`src/rtl/mem_access_unit_if.sv`:
```
// Bundles the request, response and memory-bus signals of mem_access_unit.
// No logic or latency of its own; it only carries wires between endpoints.
// Backpressure: req_valid/req_ready and resp_valid/resp_ready handshakes.
// Modports:
//   slave  - the access unit: takes requests, produces responses, drives the memory strobes.
//   master - the environment: issues requests, consumes responses, returns memory read data.
interface mem_access_unit_if;
  logic        req_valid;
  logic        req_ready;
  logic        req_we;
  logic [1:0]  req_size;
  logic        req_unsigned;
  logic [31:0] req_addr;
  logic [31:0] req_wdata;
  logic        resp_valid;
  logic        resp_ready;
  logic [31:0] resp_rdata;
  logic        resp_err;
  logic        mem_rd;
  logic        mem_we;
  logic [31:0] mem_add;
  logic [31:0] mem_data_in;
  logic [31:0] mem_data_out;

  modport slave (
    input  req_valid, req_we, req_size, req_unsigned, req_addr, req_wdata,
    input  resp_ready, mem_data_out,
    output req_ready, resp_valid, resp_rdata, resp_err,
    output mem_rd, mem_we, mem_add, mem_data_in
  );

  modport master (
    output req_valid, req_we, req_size, req_unsigned, req_addr, req_wdata,
    output resp_ready, mem_data_out,
    input  req_ready, resp_valid, resp_rdata, resp_err,
    input  mem_rd, mem_we, mem_add, mem_data_in
  );
endinterface

```
`src/rtl/mem_access_unit.sv`:
```
// Byte/halfword/word load-store unit in front of a word-wide data memory (sub-word stores via RMW).
// Latency from acceptance to response: error 1, word store 2, load RD_LATENCY+1, sub-word store RD_LATENCY+2.
// Backpressure: one request in flight; req_ready only in IDLE, response held until resp_ready.
// Ports: clk, rst_n (synchronous, active-low); bus (mem_access_unit_if.slave) carries
//   req_* request channel, resp_* response channel, mem_* memory strobes/address/data.
module mem_access_unit #(
  parameter int MEM_WORDS  = 100,
  parameter int RD_LATENCY = 1
) (
  input  logic               clk,
  input  logic               rst_n,
  mem_access_unit_if.slave   bus
);

  typedef enum logic [1:0] {IDLE, RD, WR, RESP} state_t;

  localparam logic [31:0] MEM_WORDS_W = 32'(MEM_WORDS);
  localparam logic [1:0]  RD_LAST     = 2'(RD_LATENCY - 1);

  state_t      state;
  logic        r_we;
  logic [1:0]  r_size;
  logic        r_uns;
  logic [1:0]  r_off;
  logic [31:0] r_wdata;
  logic [1:0]  rd_cnt;

  logic        accept;
  logic        req_err;

  assign accept = bus.req_valid && bus.req_ready;

  always_comb begin
    req_err = 1'b0;
    case (bus.req_size)
      2'b11:   req_err = 1'b1;
      2'b01:   if (bus.req_addr[0]) req_err = 1'b1;
      2'b10:   if (bus.req_addr[1:0] != 2'b00) req_err = 1'b1;
      default: req_err = 1'b0;
    endcase
    if ({2'b00, bus.req_addr[31:2]} >= MEM_WORDS_W) req_err = 1'b1;
  end

  // Pick the addressed lane out of a memory word and extend it to 32 bits.
  function automatic logic [31:0] load_ext(input logic [31:0] w, input logic [1:0] sz,
                                           input logic [1:0] off, input logic uns);
    logic [31:0] sh;
    logic [31:0] res;
    sh  = w;
    res = w;
    case (sz)
      2'b00: begin
        sh  = w >> {off, 3'b000};
        res = uns ? {24'h0, sh[7:0]} : {{24{sh[7]}}, sh[7:0]};
      end
      2'b01: begin
        sh  = w >> {off[1], 4'b0000};
        res = uns ? {16'h0, sh[15:0]} : {{16{sh[15]}}, sh[15:0]};
      end
      default: res = w;
    endcase
    return res;
  endfunction

  // Replace only the addressed byte/halfword lane of the word read back from memory.
  function automatic logic [31:0] merge(input logic [31:0] w, input logic [31:0] wd,
                                        input logic [1:0] sz, input logic [1:0] off);
    logic [31:0] m;
    logic [31:0] d;
    if (sz == 2'b00) begin
      m = 32'h0000_00FF << {off, 3'b000};
      d = {24'h0, wd[7:0]} << {off, 3'b000};
    end else begin
      m = 32'h0000_FFFF << {off[1], 4'b0000};
      d = {16'h0, wd[15:0]} << {off[1], 4'b0000};
    end
    return (w & ~m) | (d & m);
  endfunction

  always_ff @(posedge clk) begin
    if (!rst_n) begin
      // Abort anything in flight: strobes drop, no pending RMW write, no response.
      state           <= IDLE;
      bus.req_ready   <= 1'b0;
      bus.resp_valid  <= 1'b0;
      bus.resp_rdata  <= 32'h0;
      bus.resp_err    <= 1'b0;
      bus.mem_rd      <= 1'b0;
      bus.mem_we      <= 1'b0;
      bus.mem_add     <= 32'h0;
      bus.mem_data_in <= 32'h0;
      r_we            <= 1'b0;
      r_size          <= 2'b00;
      r_uns           <= 1'b0;
      r_off           <= 2'b00;
      r_wdata         <= 32'h0;
      rd_cnt          <= 2'b00;
    end else begin
      case (state)
        IDLE: begin
          // req_ready comes up one cycle after reset release and stays up while idle.
          bus.req_ready <= 1'b1;
          if (accept) begin
            bus.req_ready <= 1'b0;
            r_we          <= bus.req_we;
            r_size        <= bus.req_size;
            r_uns         <= bus.req_unsigned;
            r_off         <= bus.req_addr[1:0];
            r_wdata       <= bus.req_wdata;
            if (req_err) begin
              state          <= RESP;
              bus.resp_valid <= 1'b1;
              bus.resp_err   <= 1'b1;
              bus.resp_rdata <= 32'h0;
            end else begin
              bus.mem_add <= {2'b00, bus.req_addr[31:2]};
              if (bus.req_we && bus.req_size == 2'b10) begin
                state           <= WR;
                bus.mem_we      <= 1'b1;
                bus.mem_data_in <= bus.req_wdata;
              end else begin
                // Loads and sub-word stores both need the current word first.
                state      <= RD;
                bus.mem_rd <= 1'b1;
                rd_cnt     <= 2'b00;
              end
            end
          end
        end

        RD: begin
          if (rd_cnt == RD_LAST) begin
            bus.mem_rd <= 1'b0;
            if (r_we) begin
              state           <= WR;
              bus.mem_we      <= 1'b1;
              bus.mem_data_in <= merge(bus.mem_data_out, r_wdata, r_size, r_off);
            end else begin
              state          <= RESP;
              bus.resp_valid <= 1'b1;
              bus.resp_err   <= 1'b0;
              bus.resp_rdata <= load_ext(bus.mem_data_out, r_size, r_off, r_uns);
            end
          end else begin
            rd_cnt <= rd_cnt + 2'd1;
          end
        end

        WR: begin
          bus.mem_we     <= 1'b0;
          state          <= RESP;
          bus.resp_valid <= 1'b1;
          bus.resp_err   <= 1'b0;
          bus.resp_rdata <= 32'h0;
        end

        RESP: begin
          if (bus.resp_ready) begin
            state          <= IDLE;
            bus.resp_valid <= 1'b0;
            bus.resp_err   <= 1'b0;
            bus.resp_rdata <= 32'h0;
            bus.req_ready  <= 1'b1;
          end
        end

        default: state <= IDLE;
      endcase
    end
  end

endmodule

```
`src/flat_wrapper.sv`:
```
// flat-port wrapper written by rule: the top's interface ports become plain ports
module mem_access_unit_flat 
#(
  parameter int MEM_WORDS  = 100,
  parameter int RD_LATENCY = 1
)
  (clk, rst_n, bus_req_valid, bus_req_we, bus_req_size, bus_req_unsigned, bus_req_addr, bus_req_wdata, bus_resp_ready, bus_mem_data_out, bus_req_ready, bus_resp_valid, bus_resp_rdata, bus_resp_err, bus_mem_rd, bus_mem_we, bus_mem_add, bus_mem_data_in);
  mem_access_unit_if bus_i ();
  input  logic clk;
  input  logic rst_n;
  input wire logic [$bits(bus_i.req_valid)-1:0] bus_req_valid;
  input wire logic [$bits(bus_i.req_we)-1:0] bus_req_we;
  input wire logic [$bits(bus_i.req_size)-1:0] bus_req_size;
  input wire logic [$bits(bus_i.req_unsigned)-1:0] bus_req_unsigned;
  input wire logic [$bits(bus_i.req_addr)-1:0] bus_req_addr;
  input wire logic [$bits(bus_i.req_wdata)-1:0] bus_req_wdata;
  input wire logic [$bits(bus_i.resp_ready)-1:0] bus_resp_ready;
  input wire logic [$bits(bus_i.mem_data_out)-1:0] bus_mem_data_out;
  output wire logic [$bits(bus_i.req_ready)-1:0] bus_req_ready;
  output wire logic [$bits(bus_i.resp_valid)-1:0] bus_resp_valid;
  output wire logic [$bits(bus_i.resp_rdata)-1:0] bus_resp_rdata;
  output wire logic [$bits(bus_i.resp_err)-1:0] bus_resp_err;
  output wire logic [$bits(bus_i.mem_rd)-1:0] bus_mem_rd;
  output wire logic [$bits(bus_i.mem_we)-1:0] bus_mem_we;
  output wire logic [$bits(bus_i.mem_add)-1:0] bus_mem_add;
  output wire logic [$bits(bus_i.mem_data_in)-1:0] bus_mem_data_in;
  assign bus_i.req_valid = bus_req_valid;
  assign bus_i.req_we = bus_req_we;
  assign bus_i.req_size = bus_req_size;
  assign bus_i.req_unsigned = bus_req_unsigned;
  assign bus_i.req_addr = bus_req_addr;
  assign bus_i.req_wdata = bus_req_wdata;
  assign bus_i.resp_ready = bus_resp_ready;
  assign bus_i.mem_data_out = bus_mem_data_out;
  assign bus_req_ready = bus_i.req_ready;
  assign bus_resp_valid = bus_i.resp_valid;
  assign bus_resp_rdata = bus_i.resp_rdata;
  assign bus_resp_err = bus_i.resp_err;
  assign bus_mem_rd = bus_i.mem_rd;
  assign bus_mem_we = bus_i.mem_we;
  assign bus_mem_add = bus_i.mem_add;
  assign bus_mem_data_in = bus_i.mem_data_in;
  mem_access_unit #(.MEM_WORDS(MEM_WORDS), .RD_LATENCY(RD_LATENCY)) u_core (.clk(clk), .rst_n(rst_n), .bus(bus_i));
endmodule
```
`config.mk`:
```
export PLATFORM = asap7
export DESIGN_NAME = mem_access_unit_flat
export DESIGN_NICKNAME = d
export VERILOG_FILES = /design/src/rtl/mem_access_unit_if.sv /design/src/rtl/mem_access_unit.sv /design/src/flat_wrapper.sv
export SDC_FILE = /design/constraint.sdc
export NUM_CORES = 1
export LEC_CHECK = 0
export BUFFER_PORTS_ARGS = -buffer_cell BUFx3_ASAP7_75t_R
export CAP_MARGIN = 40
export CORE_ASPECT_RATIO = 0.9
export CORE_UTILIZATION = 38
export CORNER = TC
export CTS_CLUSTER_DIAMETER = 20
export DETAILED_ROUTE_END_ITERATION = 7
export GPL_TIMING_DRIVEN = 0
export SYNTH_ARGS = -nofsm -noshare
export SYNTH_HDL_FRONTEND = slang
export SYNTH_SLANG_ARGS = --single-unit
```
`constraint.sdc`:
```
# times in ps, capacitances in fF
create_clock -name clk -period 360 [get_ports clk]
set_input_delay 0 -clock clk [delete_from_list [all_inputs] [get_ports clk]]
set_output_delay 0 -clock clk [all_outputs]
set_load 3 [all_outputs]
```
# ---- Word level (Yosys, flattened, before mapping)
# Cells that the tools add are included.
# W data, S select, Z words.
dict set report op_classes {
  n_mux 64
  bitwise_logic 5
  magnitude_cmp 1
  shift 6
  reduce_logical 18
  n_eq_ne 17
  add_sub_neg 1
}
# cell n
set op_table {}
lappend op_table {{$mux W32} 22}
lappend op_table {{$pmux W32 S2} 2}
lappend op_table {{$pmux W32 S4} 1}
lappend op_table {{$and A32 B32 Y32} 2}
lappend op_table {{$not A32 Y32} 1}
lappend op_table {{$or A32 B32 Y32} 1}
lappend op_table {{$shl A16 B5 Y32} 1}
lappend op_table {{$shl A16 B5 Y32 const A} 1}
lappend op_table {{$shl A8 B5 Y32} 1}
lappend op_table {{$shl A8 B5 Y32 const A} 1}
lappend op_table {{$shr A32 B5 Y16} 1}
lappend op_table {{$shr A32 B5 Y8} 1}
lappend op_table {{$ge A30 B7 Y1 const B} 1}
lappend op_table {{$mux W1} 22}
lappend op_table {{$mux W2} 9}
lappend op_table {{$reduce_and A5 Y1} 3}
lappend op_table {{$reduce_and A6 Y1} 2}
lappend op_table {{$ne A2 B1 Y1 const B} 5}
lappend op_table {{$ne A2 B2 Y1 const B} 5}
lappend op_table {{$eq A2 B2 Y1 const B} 4}
lappend op_table {{$pmux W1 S4} 2}
lappend op_table {{$pmux W2 S4} 1}
lappend op_table {{$eq A2 B1 Y1 const B} 3}
lappend op_table {{$logic_not A2 Y1} 3}
lappend op_table {{10 further kinds} 17}
dict set report word_totals {
  word_cells 127
  regBits 125
}

# ---- Longest topological paths before layout
dict set report logic_depth {
  depth_word 12
  mapped_depth 9
}

# ---- Worst setup path after synthesis
# OpenSTA, ideal clock, no wires.
dict set report synth_path {
  path_type {register to register}
  from {reg u_core.state[1]}
  to {reg, netlist name u_core.bus.mem_data_in[12]}
  setup_ps 17.9
  t_arrival_ps 286.1
  required_time_ps 342.1
  path_slack_ps 55.9
  path_stages_with_launch 9
  path_cell_list {DFFHQNx1 > BUFx3 > INVx1 > OR3x1 > AO21x1 > AOI211x1 > BUFx2 > OA211x2 > OA21x2}
}
dict set report synth_between {
  elab_chain_cells 3
  word_cells_on_any_way 10
  cone_classes {6 x eq/ne; 1 x mux; 3 x reduce/logical}
}
# element line
set synth_lines {}
lappend synth_lines {{start, declared} mem_access_unit.sv:20} ;# state_t state;
lappend synth_lines {{start signal, assigned} mem_access_unit.sv:83} ;# state <= IDLE;
lappend synth_lines {{start signal, assigned} mem_access_unit.sv:111} ;# state <= RESP;
lappend synth_lines {{start signal, assigned} mem_access_unit.sv:118} ;# state <= WR;
lappend synth_lines {{$eq A2 B1 Y1 or $logic_not A2 Y1 (tied branches)} mem_access_unit.sv:99} ;# case (state)
lappend synth_lines {{$ne A2 B1 Y1 (no line) (tied with other cells)} --}
lappend synth_lines {{$reduce_and A6 Y1 (no line)} --}
# Parallel ways exist; a longest one is shown, timed or not.
# A chain may end at the register's enable or synchronous reset.

# ---- Worst setup path in the final report
dict set report layout_path {
  from {reg u_core.state[0]}
  to {reg, netlist name u_core.bus.resp_rdata[18]}
}
dict set report layout_between {
  elab_chain_cells 3
  word_cells_on_any_way 11
  cone_classes {8 x eq/ne; 1 x mux; 2 x reduce/logical}
}
# element line
set layout_lines {}
lappend layout_lines {{$eq A2 B1 Y1 (tied with other cells)} mem_access_unit.sv:99}
lappend layout_lines {{$ne A2 B2 Y1 (no line) or $ne A2 B1 Y1 (tied branches)} --}
lappend layout_lines {{$reduce_and A5 Y1 (no line)} --}
# Parallel ways exist; a longest one is shown, timed or not.

==> summary.txt <==
Outcome
  • Run status: completed

Critical path
  • Crit path capture type: flop
  • Worst path depth: 10
  • Worst stage delay on the critical path: 50 ps
  • CP Data Arrival Time: 429 ps
  • Top delay family on crit path: buffers and inverters
  • CP cell instances: BUFx3 > INVx1 > NAND3x1 > AND3x1 > OA31x2 > BUFx2 > BUFx2 > OAI22x1 > AND2x2 > BUFx2
  • Worst EP required: 441 ps
  • WP buf/inv: 5
  • Worst-path fanout max: 10
  • Critical R2R Launch: u_core.state[0]
  • WS Path Type: flop to flop
  • Slowest CP cell: DFFHQNx1
  • Worst path most repeated cell: BUFx2
  • Worst setup path start: u_core.state[0]
  • R2R depth: 10
  • Type of origin of the critical path: flop

Die
  • Initial core utilization: 0.387
  • Core area: 258 um^2
  • Die width: 19.1 um
  • Die Y: 17.4 um
  • Full die area: 332 um^2
  • FP Rows: 56
  • IO Pins: 205

Clock network
  • Worst-Skew Late Latency: 87 ps
  • CTS buffer count: 17
  • Clock transition at path regs: 17 ps
  • Cts repair resizes: 0
  • CTS tree: built
  • Clock Sinks: 125
  • Clk Tree Root Cell: BUFx4
  • H-tree depth: 4
  • Deepest clock path buffer count: 2

Final layout
  • Count of non-filler cells in the finished layout: 1,406
  • ANT cells: 0
  • Design area: 144 um^2
  • Share of post-route cells with drive strength above 1: 0.568
  • Area grow syn2layout: 43.8%
  • Commonest non-fill, non-tap cells in the layout: 286 x BUFx2, 203 x BUFx3, 141 x INVx1
  • Most common cell after layout, fill and taps aside: BUFx2
  • Fillers: 1,468
  • Nets@finish: 1,385

Detailed routing
  • Detailed-route DRC error count: 0
  • Routed M2 length: 1200 um
  • M4 WL: 315 um
  • WL final: 3040 um
  • Via count: 9,499
  • Antenna Nets Post-Route: 0
  • Via/cell ratio: 6.76
  • Wire per inst: 2.16 um
  • Initial DRC Count: 168
  • Wire length on M3: 1410 um
  • Initial DRT Pass Iterations: 5

Synth
  • YS warnings: 1
  • Cells after synthesis: 833
  • Synth area leaders: DFFHQNx1 36%, OA211x2 8.5%, OA21x2 6.5%
  • Sequential share of the synthesized area: 0.365
  • Yosys cell types: 26
  • Synthesized flop and latch total: 125
  • Post-Syn Area: 99.9 um^2
  • Average size of a mapped cell: 0.120 um^2
  • Largest area contributor in the netlist: DFFHQNx1
  • Share of the synthesized area in the top cell type: 0.365

Pwr
  • Gate power share: 0.328
  • Max rail drop VDD: 3.29 mV
  • Power Internal: 951 uW
  • Sw Pwr: 462 uW
  • Power Density: 9840 mW/mm^2
  • Clock Power Share: 0.328
  • Pleak: 0.146 uW
  • Sw frac: 0.327
  • Seq pwr share: 0.344

STA
  • Tmin final: 348 ps
  • Fin worst setup slack: 12.1 ps
  • Final period utilization: 0.966
  • RSZ-0062 raised after global routing: no
  • Final hold slack: 2.35 ps
  • Setup TNS: 0 ps
  • Fin. max-slew vios: 0
  • Max-slew headroom: 0.702
  • Final hold violation count: 0
  • Setup violators final: 0
  • Worst-Margin Slew: 95.5 ps
  • Clock skew: 8.03 ps
  • Max Freq: 2870 MHz

Min path
  • Worst Hold Class: primary input to flop
  • WHS Path Cells: 4
  • Hold path start: rst_n

Global route
  • Total track usage: 0.109
  • GRT Residual Overflow: 0
  • Vias in the first global route: 8,930
  • First-pass GRT wire length: 4550 um
  • Pin count of the biggest net entering global routing: 17

Run
  • Maxcap violations: 0

Place
  • Placed cell area: 121 um^2
  • Gpl congestion: 0.566
  • Worst slack at placement: 6.54 ps
  • HPWL after detailed placement: 2210 um
  • Placed cells: 1,147
  • PortBufs: 201
-- power groups by stage --
stage | registers [uW] | clock network [uW] | logic, uW
2_1_floorplan | 496 | 0 | 314
3_3_place_gp | 500 | 0 | 412
3_5_place_dp | 500 | 0 | 413
4_1_cts | 486 | 467 | 458
5_1_grt | 487 | 481 | 483
6_report | 486 | 464 | 464
-- cells by family after synthesis --
logic type / synth area share
and+or+nand+nor: 0.233
AOI/OAI and AO/OA: 0.294
buffers and inverters: 0.107
DFF: 0.365
other: 0.000438
-- state kept, by name (all words and copies together) (netlist names), 2 cells and up --
signal and count:
u_core.state 2, u_core.bus.mem_add 30, u_core.bus.resp_rdata 32, u_core.rd_cnt 2
u_core.r_wdata 16, u_core.r_size 2, u_core.bus.mem_data_in 32, u_core.r_off 2
-- path summary, 6_finish.rpt --
kind,endpoint,slack [ps]
min,u_core.bus.mem_add[26],2
min reg2reg,u_core.bus.mem_add[9],59
max,u_core.bus.resp_rdata[18],12
max reg2reg,u_core.bus.resp_rdata[18],12
-- synthesized netlist by cell type --
| cell | number |
|---|---|
| OA22x2 | 1 |
| OR3x1 | 38 |
| BUFx3 | 2 |
| NAND3x1 | 7 |
| BUFx2 | 60 |
| OA211x2 | 73 |
| OA31x2 | 2 |
| OR4x1 | 8 |
| AO32x1 | 2 |
| AOI211x1 | 7 |
| AND3x1 | 35 |
| AO221x1 | 19 |
| AO22x1 | 2 |
| OAI22x1 | 32 |
| NOR2x1 | 61 |
| OA21x2 | 64 |
| OAI21x1 | 14 |
| AND2x2 | 60 |
| AO31x2 | 2 |
| AOI21x1 | 6 |
| TIELOx1 | 1 |
| AO21x1 | 21 |
| OR2x2 | 11 |
| DFFHQNx1 | 125 |
| INVx1 | 141 |
| NAND2x1 | 39 |
-- worst register-to-register path: stages (launching register included) --
cell	delay (ps)
DFFHQNx1	50
BUFx3	29
INVx1	29
NAND3x1	30
AND3x1	34
OA31x2	29
BUFx2	29
BUFx2	51
OAI22x1	23
AND2x2	23
BUFx2	18
-- metrics by stage --
step | utilization | power (uW)
detailed placement | 0.468 | 913
finish | 0.557 | 1410
global placement | 0.468 | 912
global route | 0.557 | 1450
CTS | 0.552 | 1410
floorplan | - | 809
-- metal layers --
metal,vias up,part of all wire,GRT usage
M1,3702,-,-
M2,5003,0.39,0.250
M3,656,0.46,0.216
M4,134,0.10,0.0368
M5,2,0.038,0.0312
M6,2,0,0
M7,-,0,0
-- cell type report --
| cell class | instances | area, um^2 | share of cell area |
|---|---|---|---|
| multi-input cells | 504 | 52.7 | 0.367 |
| flip-flops and latches | 125 | 36.5 | 0.254 |
| repair buffers | 428 | 34.2 | 0.238 |
| inverters | 141 | 6.17 | 0.0429 |
| plain buffers | 62 | 4.55 | 0.0317 |
| clock buffers | 21 | 4.24 | 0.0295 |
| well taps | 112 | 3.27 | 0.0227 |
| clock inverters | 11 | 1.97 | 0.0137 |
| tie cells | 2 | 0.0875 | 0.000609 |
-- repair_timing --
item,in CTS,in global routing
setup buffers,0,1
setup endpoints to repair,0,16
hold endpoints to repair,123,16
hold buffers,211,15
Power figures use the tool's default switching activity.
